File: config.mk
export PLATFORM = asap7
export DESIGN_NAME = pipe_hazard_ctrl
export DESIGN_NICKNAME = d
export VERILOG_FILES = /design/src/rtl/pipe_ctrl_pkg.sv /design/src/rtl/fwd_unit.sv /design/src/rtl/pipe_hazard_ctrl.sv
export SDC_FILE = /design/constraint.sdc
export NUM_CORES = 1
export LEC_CHECK = 0
export BUFFER_PORTS_ARGS = -buffer_cell BUFx2_ASAP7_75t_R
export CAP_MARGIN = 20
export CORE_MARGIN = 0.75
export CORE_UTILIZATION = 50
export CORNER = BC
export CTS_CLUSTER_SIZE = 30
export DETAILED_ROUTE_END_ITERATION = 12
export PLACE_DENSITY = 0.88
export SYNTH_ARGS = -nofsm -noshare
export SYNTH_HDL_FRONTEND = slang
export SYNTH_SLANG_ARGS = --single-unit
export TNS_END_PERCENT = 30
File: constraint.sdc
# times in ps, capacitances in fF
create_clock -name clk -period 260 [get_ports clk]
set_clock_uncertainty 10 [all_clocks]
set_input_delay 52 -clock clk [delete_from_list [all_inputs] [get_ports clk]]
set_output_delay 52 -clock clk [all_outputs]
set_load 2 [all_outputs]
File: src/rtl/pipe_ctrl_pkg.sv
// Shared types and constants for the pipeline hazard controller.
// Holds the controller state enum, the operand-forwarding select codes and a match helper.
package pipe_ctrl_pkg;

    localparam int MC_LAT_DEFAULT = 4;

    typedef enum logic {
        RUN     = 1'b0,
        MC_WAIT = 1'b1
    } state_t;

    typedef enum logic [1:0] {
        FWD_RF = 2'b00,
        FWD_W  = 2'b01,
        FWD_M  = 2'b10
    } fwd_sel_t;

    // True when a valid source operand names the register a later stage is writing.
    function automatic logic src_hit(
        input logic       use_src,
        input logic [3:0] src_addr,
        input logic       wr_en,
        input logic [3:0] dst_addr
    );
        return use_src && wr_en && (src_addr == dst_addr);
    endfunction

endpackage

File: src/rtl/fwd_unit.sv
// Operand forwarding select for both E-stage sources.
// The M-stage result is younger than the W-stage one, so it takes priority.
module fwd_unit
    import pipe_ctrl_pkg::*;
(
    input  logic       useA_E,
    input  logic       useB_E,
    input  logic [3:0] regA_addr_E,
    input  logic [3:0] regB_addr_E,
    input  logic       regw_M,
    input  logic [3:0] regDst_M,
    input  logic       regw_W,
    input  logic [3:0] regDst_W,
    output logic [1:0] fwdA_E,
    output logic [1:0] fwdB_E
);

    logic [1:0] use_src;
    logic [7:0] src_addr;
    logic [3:0] fwd_all;

    assign use_src  = {useB_E, useA_E};
    assign src_addr = {regB_addr_E, regA_addr_E};

    generate
        for (genvar gi = 0; gi < 2; gi++) begin : g_opnd
            fwd_sel_t sel;

            always_comb begin
                sel = FWD_RF;
                if (src_hit(use_src[gi], src_addr[gi*4 +: 4], regw_M, regDst_M)) begin
                    sel = FWD_M;
                end else if (src_hit(use_src[gi], src_addr[gi*4 +: 4], regw_W, regDst_W)) begin
                    sel = FWD_W;
                end
            end

            assign fwd_all[gi*2 +: 2] = sel;
        end
    endgenerate

    assign fwdA_E = fwd_all[1:0];
    assign fwdB_E = fwd_all[3:2];

endmodule

File: src/rtl/pipe_hazard_ctrl.sv
// Pipeline hazard controller: branch flush, load-use stall, multi-cycle ALU hold
// and operand forwarding, plus a saturating count of decode-stall cycles.
module pipe_hazard_ctrl
    import pipe_ctrl_pkg::*;
#(
    parameter int MC_LAT = MC_LAT_DEFAULT
) (
    input  logic        clk,
    input  logic        rst_n,
    input  logic [3:0]  regA_addr_D,
    input  logic [3:0]  regB_addr_D,
    input  logic        useA_D,
    input  logic        useB_D,
    input  logic [3:0]  regA_addr_E,
    input  logic [3:0]  regB_addr_E,
    input  logic        useA_E,
    input  logic        useB_E,
    input  logic        regw_E,
    input  logic        regmem_E,
    input  logic [3:0]  regDst_E,
    input  logic        regw_M,
    input  logic        regw_W,
    input  logic [3:0]  regDst_M,
    input  logic [3:0]  regDst_W,
    input  logic        branch_taken_E,
    input  logic        mc_start_E,
    output logic        stall_F,
    output logic        stall_D,
    output logic        stall_E,
    output logic        flush_D,
    output logic        flush_E,
    output logic        flush_M,
    output logic [1:0]  fwdA_E,
    output logic [1:0]  fwdB_E,
    output logic [15:0] stall_cycles
);

    // The first hold cycle is spent in RUN and the release cycle at count zero,
    // so the counter starts two below the latency.
    localparam logic [3:0] MC_CNT_INIT = 4'(MC_LAT - 2);

    state_t      state_reg, state_next;
    logic [3:0]  mc_cnt_reg, mc_cnt_next;
    logic [15:0] stall_cycles_reg;
    logic        load_use;

    assign load_use = regmem_E && regw_E &&
                      ((useA_D && (regA_addr_D == regDst_E)) ||
                       (useB_D && (regB_addr_D == regDst_E)));

    always_ff @(posedge clk or negedge rst_n) begin
        if (!rst_n) begin
            state_reg        <= RUN;
            mc_cnt_reg       <= 4'd0;
            stall_cycles_reg <= 16'd0;
        end else begin
            state_reg  <= state_next;
            mc_cnt_reg <= mc_cnt_next;
            if (stall_D && (stall_cycles_reg != 16'hFFFF)) begin
                stall_cycles_reg <= stall_cycles_reg + 16'd1;
            end
        end
    end

    always_comb begin
        state_next  = state_reg;
        mc_cnt_next = mc_cnt_reg;
        stall_F     = 1'b0;
        stall_D     = 1'b0;
        stall_E     = 1'b0;
        flush_D     = 1'b0;
        flush_E     = 1'b0;
        flush_M     = 1'b0;
        case (state_reg)
            RUN: begin
                if (branch_taken_E) begin
                    flush_D = 1'b1;
                    flush_E = 1'b1;
                end else begin
                    if (load_use) begin
                        stall_F = 1'b1;
                        stall_D = 1'b1;
                        // A held E stage must keep its op rather than take a bubble.
                        flush_E = !mc_start_E;
                    end
                    if (mc_start_E) begin
                        stall_F     = 1'b1;
                        stall_D     = 1'b1;
                        stall_E     = 1'b1;
                        flush_M     = 1'b1;
                        mc_cnt_next = MC_CNT_INIT;
                        state_next  = MC_WAIT;
                    end
                end
            end
            MC_WAIT: begin
                if (mc_cnt_reg != 4'd0) begin
                    stall_F     = 1'b1;
                    stall_D     = 1'b1;
                    stall_E     = 1'b1;
                    flush_M     = 1'b1;
                    mc_cnt_next = mc_cnt_reg - 4'd1;
                end else begin
                    state_next = RUN;
                end
            end
            default: state_next = RUN;
        endcase
    end

    assign stall_cycles = stall_cycles_reg;

    fwd_unit u_fwd (
        .useA_E      (useA_E),
        .useB_E      (useB_E),
        .regA_addr_E (regA_addr_E),
        .regB_addr_E (regB_addr_E),
        .regw_M      (regw_M),
        .regDst_M    (regDst_M),
        .regw_W      (regw_W),
        .regDst_W    (regDst_W),
        .fwdA_E      (fwdA_E),
        .fwdB_E      (fwdB_E)
    );

endmodule

==> impl_table.tex, run 1 <==
\begin{tabular}{lr}
\hline
Metric & Value \\
\hline
\multicolumn{2}{l}{\textbf{Logic synthesis}} \\
Cells after synthesis & 168 \\
Post-synthesis register bit count & 21 \\
Count of warnings emitted by yosys & 1 \\
Area fraction in compound gates after synthesis & 19.07\% \\
Distinct cell type count after synthesis & 28 \\
Largest family of logic cells by synthesized area & XOR/XNOR gates \\
Post-synthesis async set-or-reset flop share & 100.0\% \\
Area share of xor/xnor cells in the synthesized design & 21.83\% \\
Part of the Yosys area used for sequential elements & 34.25\% \\
Prevailing post-synth register cell & DFFASRHQNx1\_ASAP7\_75t\_R \\
Synthesized-area fraction occupied by adder cells & 0\% \\
Mean Syn Cell Area & 0.1383 µm² \\
Simple logic cell fraction of the synthesized area & 16.69\% \\
Cell area after synthesis & 23.24 µm² \\
\multicolumn{2}{l}{\textbf{Power}} \\
Sequential Power Share & 32.9\% \\
Worst voltage drop across the vdd grid & 5545 µV \\
Switching component of the power & 281.0 µW \\
Power density normalized to cell area & 23070 mW/mm² \\
Switching Share & 39.80\% \\
P\_int & 425.0 µW \\
Leakage power total & 18.55 nW \\
Power Total & 706.0 µW \\
Comb power frac & 59.0\% \\
Clock group share of total power & 8.2\% \\
\multicolumn{2}{l}{\textbf{Detailed routing}} \\
DRT Wirelength & 450 µm \\
Total number of vias & 1824 \\
Routed length on M3 & 215 µm \\
Number of nets with antenna violations after detailed routing & 0 \\
Final routed DRC violation total & 0 \\
Router iterations before antenna repair & 2 \\
M2 WL & 151 µm \\
WL/cell & 1.471 µm \\
Detailed-routed wire length on M4 & 50 µm \\
Initial DRC Count & 18 \\
Via density & 5.961 \\
\multicolumn{2}{l}{\textbf{Worst setup path}} \\
Startpoint of the lowest-slack register-to-register path & stall\_cycles[1] \\
Reg2reg setup slack & 30 ps \\
First element of the critical path & mc\_cnt\_reg[2] \\
Critical path start-end classification & reg -> out \\
Largest fanout of any net on the critical path & 4 \\
Worst endpoint data arrival time & 185 ps \\
Worst reg2reg endpoint & stall\_cycles[7] \\
Type of element launching the critical path & flip-flop \\
Critical path data required time & 198 ps \\
Worst path cell trace & AND3x1, NAND2x1, OA21x2, NOR2x1, INVx1, BUFx2 \\
Crit end category & output pin \\
CP max stage cell & DFFASRHQNx1\_ASAP7\_75t\_R \\
Reg2reg path depth & 5 \\
Critical Path End & stall\_F \\
Largest incremental delay on the critical path & 49 ps \\
\multicolumn{2}{l}{\textbf{Cells and area}} \\
Synthesis-to-layout area growth & 31.68\% \\
Number of standard cells in the final layout excluding fillers & 306 \\
Fin nets & 297 \\
Summed area of non-filler cells in the final layout & 30.60 µm² \\
Share of post-route cells with drive strength above 1 & 50.78\% \\
Number of diodes added for antenna fixing & 0 \\
Largest register FFs & 16 \\
\multicolumn{2}{l}{\textbf{Global routing}} \\
Number of global-route vias before repair & 1845 \\
Overflow left after global routing & 0 \\
Wire length of the first global-routing pass & 747 µm \\
Maximum number of pins on one net before global-route repair & 22 \\
Total global routing track utilization & 8.616\% \\
\multicolumn{2}{l}{\textbf{Timing}} \\
Total count of max-transition violations in the final report & 0 \\
Highest achievable clock rate & 4.049 GHz \\
Worst Hold Slack & 12.24 ps \\
Count of endpoints failing setup in the final report & 0 \\
Unrepaired setup endpoints after global routing & no \\
Slew margin rel. & 78.59\% \\
Setup TNS Final & 0 ps \\
Time the worst path needs with I/O delays and setup & 247.0 ps \\
Transition at the pin with the smallest max-transition slack & 68.52 ps \\
Number of hold-slack violations in the final timing report & 0 \\
Period utilisation layout & 94.99\% \\
\multicolumn{2}{l}{\textbf{Placement}} \\
Detailed placer's ending HPWL & 375.6 µm \\
Placed cell count & 298 \\
Global placement routability congestion & 0.5498 \\
Cell area after placement & 29.96 µm² \\
Port-buffer cells & 65 \\
\multicolumn{2}{l}{\textbf{CTS}} \\
Root Buffer & BUFx2\_ASAP7\_75t\_R \\
Total clock buffers created by CTS & 3 \\
Clock-pin transition on the worst setup and hold timing paths & 26 ps \\
Number of sinks on the clock net & 21 \\
Buffer levels on the longest clock path & 2 \\
Level count of the clock H-tree & 1 \\
TritonCTS clock tree & built \\
Clk Latency, worst-skew pair & 35 ps \\
\multicolumn{2}{l}{\textbf{Die}} \\
Count of standard-cell rows & 25 \\
Vertical extent of the die & 8.317 µm \\
Total I/O pin count & 66 \\
Core region area & 45.93 µm² \\
Starting utilization of the core area & 50.60\% \\
Die area & 69.17 µm² \\
Horizontal extent of the die & 8.317 µm \\
\multicolumn{2}{l}{\textbf{Outcome}} \\
Run status & finished clean \\
\multicolumn{2}{l}{\textbf{Min path}} \\
Worst hold path class & in -> async \\
\multicolumn{2}{l}{\textbf{Job}} \\
Max cap viols & 0 \\
\hline
\end{tabular}
[cells in the final DEF (no fill, tap or decap), types with 3 or more instances in the layout]
cell type and n:
AOI21x1_ASAP7_75t_R 3, AND4x1_ASAP7_75t_R 3, XNOR2x2_ASAP7_75t_R 20, AO21x1_ASAP7_75t_R 4, NOR2x1_ASAP7_75t_R 9, NAND2x1_ASAP7_75t_R 4, XOR2x2_ASAP7_75t_R 4, INVx1_ASAP7_75t_R 29
OA211x2_ASAP7_75t_R 11, AND2x2_ASAP7_75t_R 3, TIEHIx1_ASAP7_75t_R 21, AND5x1_ASAP7_75t_R 3, AOI22x1_ASAP7_75t_R 3, AND3x1_ASAP7_75t_R 6, XNOR2x1_ASAP7_75t_R 7, OR3x1_ASAP7_75t_R 4
OA22x2_ASAP7_75t_R 3, BUFx3_ASAP7_75t_R 5, OA21x2_ASAP7_75t_R 8, DFFASRHQNx1_ASAP7_75t_R 21, OAI21x1_ASAP7_75t_R 5, BUFx2_ASAP7_75t_R 69
[cell usage after synthesis (all sizes together) (4+ instances only)]
library cell | count | area [µm²]
OR4 | 4 | 0.4374
AO21 | 4 | 0.3499
XNOR2 | 27 | 4.432
BUF | 7 | 0.5832
OA21 | 8 | 0.8165
DFFASRHQN | 21 | 7.961
NOR2 | 9 | 0.7873
INV | 29 | 1.268
OA211 | 11 | 1.283
NAND2 | 4 | 0.3499
OAI21 | 5 | 0.5832
AND3 | 6 | 0.5249
XOR2 | 4 | 0.6415
OR3 | 5 | 0.4520
[worst max-delay path, delay by kind of cell (launching register included)]
family                 cells  cell delay (ps)
AOI/OAI and AO/OA          1               21
buffers and inverters      2               26
DFF                        1               49
and+or+nand+nor            3               53
[layer usage]
layer	global-route usage (%)	part of all wire, %
M7	0	0
M6	0	0
M5	4.560	7.1
M4	3.849	11
M3	16.87	48
M2	17.03	34
[worst min-delay path by stage]
stage / cells past startpoint / to / start
2_1_floorplan: 0 / mc_cnt_reg[0] / rst_n
3_3_place_gp: 1 / stall_cycles[15] / stall_cycles[15]
3_5_place_dp: 1 / stall_cycles[15] / stall_cycles[15]
4_1_cts: 1 / stall_cycles[4] / rst_n
5_1_grt: 1 / stall_cycles[4] / rst_n
6_report: 1 / stall_cycles[4] / rst_n
[kinds of logic after synthesis]
logic type | after synthesis
and+or+nand+nor | 41
AOI/OAI and AO/OA | 38
buffers and inverters | 36
xor gates and xnor gates | 31
DFF | 21
other | 1
[power groups by stage]
stage,Combinational (mW),Clock (mW),Sequential [mW]
after floorplan,0.307,0,0.231
after CTS,0.418,0.0583,0.232
final,0.416,0.0576,0.232
after global routing,0.437,0.0617,0.236
after detailed placement,0.388,0,0.247
after global placement,0.384,0,0.246
[through the flow]
| step | utilization (%) | worst slack, ps |
|---|---|---|
| 3_3_place_gp | 65.24 | 20.17 |
| 6_report | 66.63 | 13.03 |
| 3_5_place_dp | 65.24 | 18.39 |
| 4_1_cts | 66.63 | 11.93 |
| 2_1_floorplan | - | 4.045 |
| 5_1_grt | 66.63 | 3.375 |
[layout make-up]
type | count | area [µm²]
Fill cell | 260 | 15.32
Tap cell | 50 | 1.458
Multi-Input combinational cell | 110 | 13.38
Clock buffer | 4 | 0.2916
Tie cell | 21 | 0.9185
Timing Repair Buffer | 71 | 5.322
Inverter | 29 | 1.268
Sequential cell | 21 | 7.961
[timing repair]
| action | 4_1_cts | 5_1_grt |
|---|---|---|
| hold buffers | 0 | 0 |
| setup buffers | 4 | 0 |
| resized for setup | 0 | 0 |
| setup endpoints to repair | 4 | 0 |
No activity file was read; power rests on OpenSTA's default activity.
==> inputs of run 2 (changes only) <==
--- a/config.mk
+++ b/config.mk
@@ -7,7 +7,7 @@
 export LEC_CHECK = 0
 export BUFFER_PORTS_ARGS = -buffer_cell BUFx2_ASAP7_75t_R
 export CAP_MARGIN = 20
-export CORE_MARGIN = 0.75
+export CORE_MARGIN = 1
 export CORE_UTILIZATION = 50
 export CORNER = BC
 export CTS_CLUSTER_SIZE = 30
==> run 2 against run 1 <==
Non-clock buffer count grew 3. Die area is 12% higher. Hold slack gained 0.49 ps. Core utilization increased by 4.0 points. Clock power is 38% higher. Global-route usage decreased by 0.80 points. Register-to-register slack is essentially flat. Setup slack lost 4.0 ps. First-iteration DRC count decreased by 28%. Fmax shrank 1.6%. Count of clock-buffer cells in the layout did not move. Largest cell class unchanged. Largest power group unchanged. Highest routed layer unchanged.
==> impl_table.tex, run 2 (same netlist as run 1, synthesis figures left out) <==
\begin{tabular}{lr}
\hline
Metric & Value \\
\hline
\multicolumn{2}{l}{\textbf{Die}} \\
Total I/O pin count & 66 (unchanged) \\
Vertical extent of the die & 8.817 µm (was 8.317 µm) \\
Die area & 77.74 µm² (was 69.17 µm²) \\
Starting utilization of the core area & 53.13\% (was 50.60\%) \\
Horizontal extent of the die & 8.817 µm (was 8.317 µm) \\
Core region area & 43.74 µm² (was 45.93 µm²) \\
Count of standard-cell rows & 24 (was 25) \\
\multicolumn{2}{l}{\textbf{Cells and area}} \\
Number of diodes added for antenna fixing & 0 (unchanged) \\
Number of fill cells in the layout & 247 (was 260) \\
Post-route core utilization & 70.67\% (was 66.63\%) \\
Share of post-route cells with drive strength above 1 & 51.35\% (was 50.78\%) \\
Area occupied by multi-input gates & 13.38 µm² (unchanged) \\
Largest register FFs & 16 (unchanged) \\
Most common library cell in the layout ignoring fill and taps & BUFx2\_ASAP7\_75t\_R (unchanged) \\
Synthesis-to-layout area growth & 33.00\% (was 31.68\%) \\
Register cell area after layout & 7.961 µm² (unchanged) \\
Most frequent cells in the layout & BUFx2\_ASAP7\_75t\_R (68), INVx1\_ASAP7\_75t\_R (29), DFFASRHQNx1\_ASAP7\_75t\_R (21), TIEHIx1\_ASAP7\_75t\_R (21), XNOR2x2\_ASAP7\_75t\_R (20) (was BUFx2\_ASAP7\_75t\_R (69), INVx1\_ASAP7\_75t\_R (29), DFFASRHQNx1\_ASAP7\_75t\_R (21), TIEHIx1\_ASAP7\_75t\_R (21), XNOR2x2\_ASAP7\_75t\_R (20)) \\
Fin nets & 300 (was 297) \\
\multicolumn{2}{l}{\textbf{Power}} \\
Worst voltage drop across the vdd grid & 4887 µV (was 5545 µV) \\
Comb power frac & 58.1\% (was 59.0\%) \\
Leakage power total & 18.89 nW (was 18.55 nW) \\
Sequential Power Share & 31.1\% (was 32.9\%) \\
Switching Share & 39.02\% (was 39.80\%) \\
P\_int & 448.8 µW (was 425.0 µW) \\
Power density normalized to cell area & 23810 mW/mm² (was 23070 mW/mm²) \\
Power Total & 735.9 µW (was 706.0 µW) \\
Switching component of the power & 287.2 µW (was 281.0 µW) \\
Clock group share of total power & 10.8\% (was 8.2\%) \\
\multicolumn{2}{l}{\textbf{Detailed routing}} \\
Detailed-routed wire length on M4 & 57 µm (was 50 µm) \\
Router iterations before antenna repair & 3 (was 2) \\
Total number of vias & 1817 (was 1824) \\
Initial DRC Count & 13 (was 18) \\
Routed length on M3 & 240 µm (was 215 µm) \\
Number of nets with antenna violations after detailed routing & 0 (unchanged) \\
DRT Wirelength & 477 µm (was 450 µm) \\
Via density & 5.919 (was 5.961) \\
Final routed DRC violation total & 0 (unchanged) \\
M2 WL & 142 µm (was 151 µm) \\
WL/cell & 1.554 µm (was 1.471 µm) \\
\multicolumn{2}{l}{\textbf{Global routing}} \\
Maximum number of pins on one net before global-route repair & 22 (unchanged) \\
Overflow left after global routing & 0 (unchanged) \\
Wire length of the first global-routing pass & 774 µm (was 747 µm) \\
Total global routing track utilization & 7.812\% (was 8.616\%) \\
Number of global-route vias before repair & 1837 (was 1845) \\
\multicolumn{2}{l}{\textbf{Worst setup path}} \\
Startpoint of the lowest-slack register-to-register path & stall\_cycles[1] (unchanged) \\
First element of the critical path & mc\_cnt\_reg[1] (was mc\_cnt\_reg[2]) \\
Reg2reg path depth & 5 (unchanged) \\
Largest fanout of any net on the critical path & 4 (unchanged) \\
Type of element launching the critical path & flip-flop (unchanged) \\
Worst endpoint data arrival time & 189 ps (was 185 ps) \\
Critical path data required time & 198 ps (about the same) \\
Crit end category & output pin (unchanged) \\
Critical path start-end classification & reg -> out (unchanged) \\
Reg2reg setup slack & 29 ps (was 30 ps) \\
\multicolumn{2}{l}{\textbf{CTS}} \\
Clk Latency, worst-skew pair & 36 ps (was 35 ps) \\
Buffer levels on the longest clock path & 2 (unchanged) \\
TritonCTS clock tree & built (unchanged) \\
Total clock buffers created by CTS & 3 (unchanged) \\
Level count of the clock H-tree & 1 (unchanged) \\
Root Buffer & BUFx2\_ASAP7\_75t\_R (unchanged) \\
Clock-pin transition on the worst setup and hold timing paths & 28 ps (was 26 ps) \\
Number of sinks on the clock net & 21 (unchanged) \\
Total of cells resized after clock tree synthesis & 0 (unchanged) \\
\multicolumn{2}{l}{\textbf{Timing}} \\
Total count of max-transition violations in the final report & 0 (unchanged) \\
Count of endpoints failing setup in the final report & 0 (unchanged) \\
Setup TNS Final & 0 ps (unchanged) \\
Slew margin rel. & 78.09\% (was 78.59\%) \\
Period utilisation layout & 96.51\% (was 94.99\%) \\
Transition at the pin with the smallest max-transition slack & 70.11 ps (was 68.52 ps) \\
Unrepaired setup endpoints after global routing & no (unchanged) \\
Worst Hold Slack & 12.73 ps (was 12.24 ps) \\
Highest achievable clock rate & 3.985 GHz (was 4.049 GHz) \\
Time the worst path needs with I/O delays and setup & 250.9 ps (was 247.0 ps) \\
Number of hold-slack violations in the final timing report & 0 (unchanged) \\
\multicolumn{2}{l}{\textbf{Job}} \\
Max cap viols & 0 (unchanged) \\
\multicolumn{2}{l}{\textbf{Placement}} \\
Port-buffer cells & 65 (unchanged) \\
Global placement routability congestion & 0.5296 (was 0.5498) \\
Detailed placer's ending HPWL & 405 µm (was 375.6 µm) \\
\multicolumn{2}{l}{\textbf{Outcome}} \\
Run status & finished clean (unchanged) \\
\multicolumn{2}{l}{\textbf{Min path}} \\
Worst hold path class & in -> async (unchanged) \\
\hline
\end{tabular}
==> run 2: cell types whose count changed in the layout (fill, tap and decap cells not counted), sizes merged <==
| cell | previous run | this run |
|---|---|---|
| BUF | 75 | 78 |
==> run 2: worst max-delay path, cell delays in order, from the launching register on <==
cell and delay, ps:
DFFASRHQNx1_ASAP7_75t_R 49, AND3x1_ASAP7_75t_R 30, NAND2x1_ASAP7_75t_R 8, OA21x2_ASAP7_75t_R 21
NOR2x1_ASAP7_75t_R 14, INVx1_ASAP7_75t_R 11, BUFx2_ASAP7_75t_R 18
==> run 2: layout make-up <==
class,count,share of cell area [%]
Sequential cell,21,25.75
Inverter,29,4.104
Tap cell,48,4.528
Tie cell,21,2.972
Timing Repair Buffer,74,17.88
Multi-Input combinational cell,110,43.30
Clock buffer,4,1.462
==> run 2: repair_timing <==
item	in CTS	in global routing
endpoints found under the setup margin	2	4
hold buffers	0	0
endpoints found under the hold margin	0	0
pin swaps	0	0
setup buffers	2	2
==> run 2: power groups by stage <==
| stage | Combinational [mW] | Sequential [mW] | Clock, mW |
|---|---|---|---|
| 6_report | 0.428 | 0.229 | 0.0795 |
| 5_1_grt | 0.445 | 0.232 | 0.0844 |
| 4_1_cts | 0.418 | 0.232 | 0.0805 |
| 3_5_place_dp | 0.402 | 0.242 | 0 |
| 3_3_place_gp | 0.399 | 0.241 | 0 |
| 2_1_floorplan | 0.307 | 0.231 | 0 |
==> run 2: layer usage <==
metal	global-route usage [%]	vias to the layer above	share of wire (%)
M6	0	0	0
M7	0	-	0
M2	14.63	935	30
M4	3.193	41	12
M1	-	716	-
M3	15.98	125	50
M5	4.454	0	7.8
==> run 2: through the flow <==
step	setup WS (ps)	std cells	instance area [µm²]
finish	9.080	307	30.91
global route	4.183	307	30.91
CTS	1.246	305	30.73
detailed placement	16.90	299	30.11
global placement	18.85	299	30.11
floorplan	4.045	188	24.13
==> run 2: path summary, 6_finish.rpt <==
| path | endpoint |
|---|---|
| setup / recovery | stall_D |
| hold / removal | stall_cycles[12] |
| setup reg to reg | stall_cycles[7] |
| hold reg to reg | stall_cycles[15] |
| max in group asynchronous | stall_cycles[13] |
| min in group clk | stall_cycles[15] |
==> inputs of run 3 (changes only) <==
--- a/config.mk
+++ b/config.mk
@@ -5,14 +5,14 @@
 export SDC_FILE = /design/constraint.sdc
 export NUM_CORES = 1
 export LEC_CHECK = 0
-export BUFFER_PORTS_ARGS = -buffer_cell BUFx2_ASAP7_75t_R
 export CAP_MARGIN = 20
 export CORE_MARGIN = 1
 export CORE_UTILIZATION = 50
 export CORNER = BC
 export CTS_CLUSTER_SIZE = 30
 export DETAILED_ROUTE_END_ITERATION = 12
-export PLACE_DENSITY = 0.88
+export DONT_BUFFER_PORTS = 1
+export PLACE_DENSITY = 0.76
 export SYNTH_ARGS = -nofsm -noshare
 export SYNTH_HDL_FRONTEND = slang
 export SYNTH_SLANG_ARGS = --single-unit
==> run 3 against run 2 <==
Sequential cell count stayed put. Non-clock buffer count is 64 lower. Combinational power is 16% lower. Hold slack better by 0.18 ps. Largest power group unchanged. Cell area is 15% lower. Routed wire length is 7.3% lower. First-iteration DRC count grew to 3.3 times the previous value. Sequential power hardly changed. Highest routed layer unchanged. Count of clock-buffer cells in the layout stayed put. Critical path type unchanged.
==> impl_table.tex, run 3 (same netlist as run 1, synthesis figures left out) <==
\begin{tabular}{lr}
\hline
Metric & Value \\
\hline
\multicolumn{2}{l}{\textbf{CTS}} \\
TritonCTS clock tree & built (unchanged) \\
Buffer levels on the longest clock path & 2 (unchanged) \\
Total clock buffers created by CTS & 3 (unchanged) \\
Root Buffer & BUFx2\_ASAP7\_75t\_R (unchanged) \\
Clock-pin transition on the worst setup and hold timing paths & 27 ps (was 28 ps) \\
Level count of the clock H-tree & 1 (unchanged) \\
Clk Latency, worst-skew pair & 35 ps (was 36 ps) \\
Number of sinks on the clock net & 21 (unchanged) \\
\multicolumn{2}{l}{\textbf{Global routing}} \\
Number of global-route vias before repair & 1589 (was 1837) \\
Maximum number of pins on one net before global-route repair & 22 (unchanged) \\
Wire length of the first global-routing pass & 703 µm (was 774 µm) \\
Total global routing track utilization & 7.056\% (was 7.812\%) \\
Overflow left after global routing & 0 (unchanged) \\
\multicolumn{2}{l}{\textbf{Placement}} \\
Cell area after placement & 25.34 µm² (was 30.11 µm²) \\
Port-buffer cells & 0 (was 65) \\
Detailed placer's ending HPWL & 357.2 µm (was 405 µm) \\
Global placement routability congestion & 0.5433 (was 0.5296) \\
\multicolumn{2}{l}{\textbf{Die}} \\
Starting utilization of the core area & 53.13\% (unchanged) \\
Vertical extent of the die & 8.817 µm (unchanged) \\
Die area & 77.74 µm² (unchanged) \\
Count of standard-cell rows & 24 (unchanged) \\
Horizontal extent of the die & 8.817 µm (unchanged) \\
Core region area & 43.74 µm² (unchanged) \\
Total I/O pin count & 66 (unchanged) \\
\multicolumn{2}{l}{\textbf{Timing}} \\
Period utilisation layout & 94.63\% (was 96.51\%) \\
Highest achievable clock rate & 4.064 GHz (was 3.985 GHz) \\
Count of endpoints failing setup in the final report & 0 (unchanged) \\
Unrepaired setup endpoints after global routing & no (unchanged) \\
Number of hold-slack violations in the final timing report & 0 (unchanged) \\
Slew margin rel. & 79.24\% (was 78.09\%) \\
Setup TNS Final & 0 ps (unchanged) \\
Total count of max-transition violations in the final report & 0 (unchanged) \\
Time the worst path needs with I/O delays and setup & 246.0 ps (was 250.9 ps) \\
Transition at the pin with the smallest max-transition slack & 66.43 ps (was 70.11 ps) \\
\multicolumn{2}{l}{\textbf{Worst setup path}} \\
CP max stage cell & DFFASRHQNx1\_ASAP7\_75t\_R (unchanged) \\
Reg2reg setup slack & 30 ps (was 29 ps) \\
Worst reg2reg endpoint & stall\_cycles[7] (unchanged) \\
Critical path data required time & 198 ps (about the same) \\
Startpoint of the lowest-slack register-to-register path & stall\_cycles[1] (unchanged) \\
Crit end category & output pin (unchanged) \\
Reg2reg path depth & 5 (unchanged) \\
Buffering stage count on the worst path with inverters included & 1 (was 2) \\
Largest incremental delay on the critical path & 49 ps (about the same) \\
Largest fanout of any net on the critical path & 8 (was 4) \\
Critical path start-end classification & reg -> out (unchanged) \\
Worst path cell trace & AND3x1, NAND2x1, OA21x2, NOR2x2, INVx2 (was AND3x1, NAND2x1, OA21x2, NOR2x1, INVx1, BUFx2) \\
Worst endpoint data arrival time & 184 ps (was 189 ps) \\
Type of element launching the critical path & flip-flop (unchanged) \\
Kind of cell adding the most delay to the critical path & simple AND/OR/NAND/NOR gates (unchanged) \\
\multicolumn{2}{l}{\textbf{Detailed routing}} \\
Number of nets with antenna violations after detailed routing & 0 (unchanged) \\
Router iterations before antenna repair & 2 (was 3) \\
Uppermost routed layer & M5 (unchanged) \\
Via density & 6.531 (was 5.919) \\
WL/cell & 1.819 µm (was 1.554 µm) \\
Final routed DRC violation total & 0 (unchanged) \\
Initial DRC Count & 43 (was 13) \\
Routed length on M3 & 206 µm (was 240 µm) \\
Detailed-routed wire length on M4 & 68 µm (was 57 µm) \\
Total number of vias & 1587 (was 1817) \\
M2 WL & 138 µm (was 142 µm) \\
DRT Wirelength & 442 µm (was 477 µm) \\
\multicolumn{2}{l}{\textbf{Power}} \\
Power density normalized to cell area & 25350 mW/mm² (was 23810 mW/mm²) \\
Worst voltage drop across the vdd grid & 5672 µV (was 4887 µV) \\
Leakage power total & 15.72 nW (was 18.89 nW) \\
\multicolumn{2}{l}{\textbf{Cells and area}} \\
Summed area of non-filler cells in the final layout & 26.38 µm² (was 30.91 µm²) \\
Share of post-route cells with drive strength above 1 & 36.41\% (was 51.35\%) \\
Most frequent cells in the layout & INVx1\_ASAP7\_75t\_R (28), DFFASRHQNx1\_ASAP7\_75t\_R (21), TIEHIx1\_ASAP7\_75t\_R (21) (was BUFx2\_ASAP7\_75t\_R (68), INVx1\_ASAP7\_75t\_R (29), DFFASRHQNx1\_ASAP7\_75t\_R (21), TIEHIx1\_ASAP7\_75t\_R (21), XNOR2x2\_ASAP7\_75t\_R (20)) \\
Area occupied by multi-input gates & 13.44 µm² (was 13.38 µm²) \\
Register cell area after layout & 7.961 µm² (unchanged) \\
Number of fill cells in the layout & 223 (was 247) \\
Number of diodes added for antenna fixing & 0 (unchanged) \\
Fin nets & 236 (was 300) \\
Largest register FFs & 16 (unchanged) \\
Most common library cell in the layout ignoring fill and taps & INVx1\_ASAP7\_75t\_R (was BUFx2\_ASAP7\_75t\_R) \\
Synthesis-to-layout area growth & 13.49\% (was 33.00\%) \\
Post-route core utilization & 60.30\% (was 70.67\%) \\
\multicolumn{2}{l}{\textbf{Outcome}} \\
Run status & finished clean (unchanged) \\
\multicolumn{2}{l}{\textbf{Job}} \\
Max cap viols & 0 (unchanged) \\
\multicolumn{2}{l}{\textbf{Min path}} \\
Worst hold path class & in -> async (unchanged) \\
\hline
\end{tabular}
-- run 3: cell count changes in the layout (fill, tap and decap cells not counted) --
cell	change
BUFx2_ASAP7_75t_R	-64
NOR2x2_ASAP7_75t_R	+1
INVx1_ASAP7_75t_R	-1
BUFx6f_ASAP7_75t_R	+1
INVx2_ASAP7_75t_R	+1
NOR2x1_ASAP7_75t_R	-1
BUFx3_ASAP7_75t_R	-1
-- run 3: repair_timing --
| action | CTS | global route |
|---|---|---|
| setup buffers | 5 | 0 |
| setup endpoints to repair | 2 | 2 |
| gates resized for setup | 0 | 2 |
| hold buffers | 1 | 0 |
| hold endpoints to repair | 21 | 0 |
-- run 3: how the worst max path moves through the flow --
stage	from	to	slack (ps)	cells after the start
floorplan	regDst_E[1]	stall_F	4	7
global placement	stall_cycles[1]	stall_cycles[7]	35	5
detailed placement	mc_cnt_reg[0]	stall_F	34	5
CTS	mc_cnt_reg[2]	stall_F	2	5
global route	mc_cnt_reg[2]	stall_F	6	5
finish	mc_cnt_reg[2]	stall_F	14	5
-- run 3: per-layer routing --
metal / track usage (%) / up-vias
M1: - / 586
M4: 4.151 / 33
M3: 13.61 / 134
M7: 0 / -
M5: 3.285 / 0
M2: 13.68 / 834
M6: 0 / 0
-- run 3: where the power goes --
part | switching (mW) | internal [mW] | leakage [nW] | total (mW)
clock network | 0.0375 | 0.0417 | 0.359 | 0.0792
logic | 0.180 | 0.180 | 12.8 | 0.360
registers | 0.0494 | 0.180 | 2.52 | 0.229
total | 0.267 | 0.401 | 15.7 | 0.669
-- run 3: worst register-to-register path, delay by kind of cell, from the launching register on --
kind | cells | stage delay [ps]
simple gates | 3 | 102
compound gates | 2 | 48
flops | 1 | 58
-- run 3: final cells by class --
class                           count  area share [%]
Clock buffer                        4           1.714
Inverter                           29           4.865
Multi-Input combinational cell    110           50.97
Sequential cell                    21           30.18
Tap cell                           48           5.307
Tie cell                           21           3.483
Timing Repair Buffer               10           3.483
-- run 3: metrics by stage --
| stage | cells | worst slack [ps] | hold WS [ps] | power [mW] |
|---|---|---|---|---|
| after floorplan | 188 | 4.045 | 25.10 | 0.5379 |
| after global placement | 233 | 35.12 | 25.56 | 0.5601 |
| after detailed placement | 233 | 33.69 | 25.53 | 0.5647 |
| after CTS | 243 | 2.452 | 12.58 | 0.6671 |
| after global routing | 243 | 5.540 | 11.04 | 0.6932 |
| final | 243 | 13.97 | 12.92 | 0.6687 |
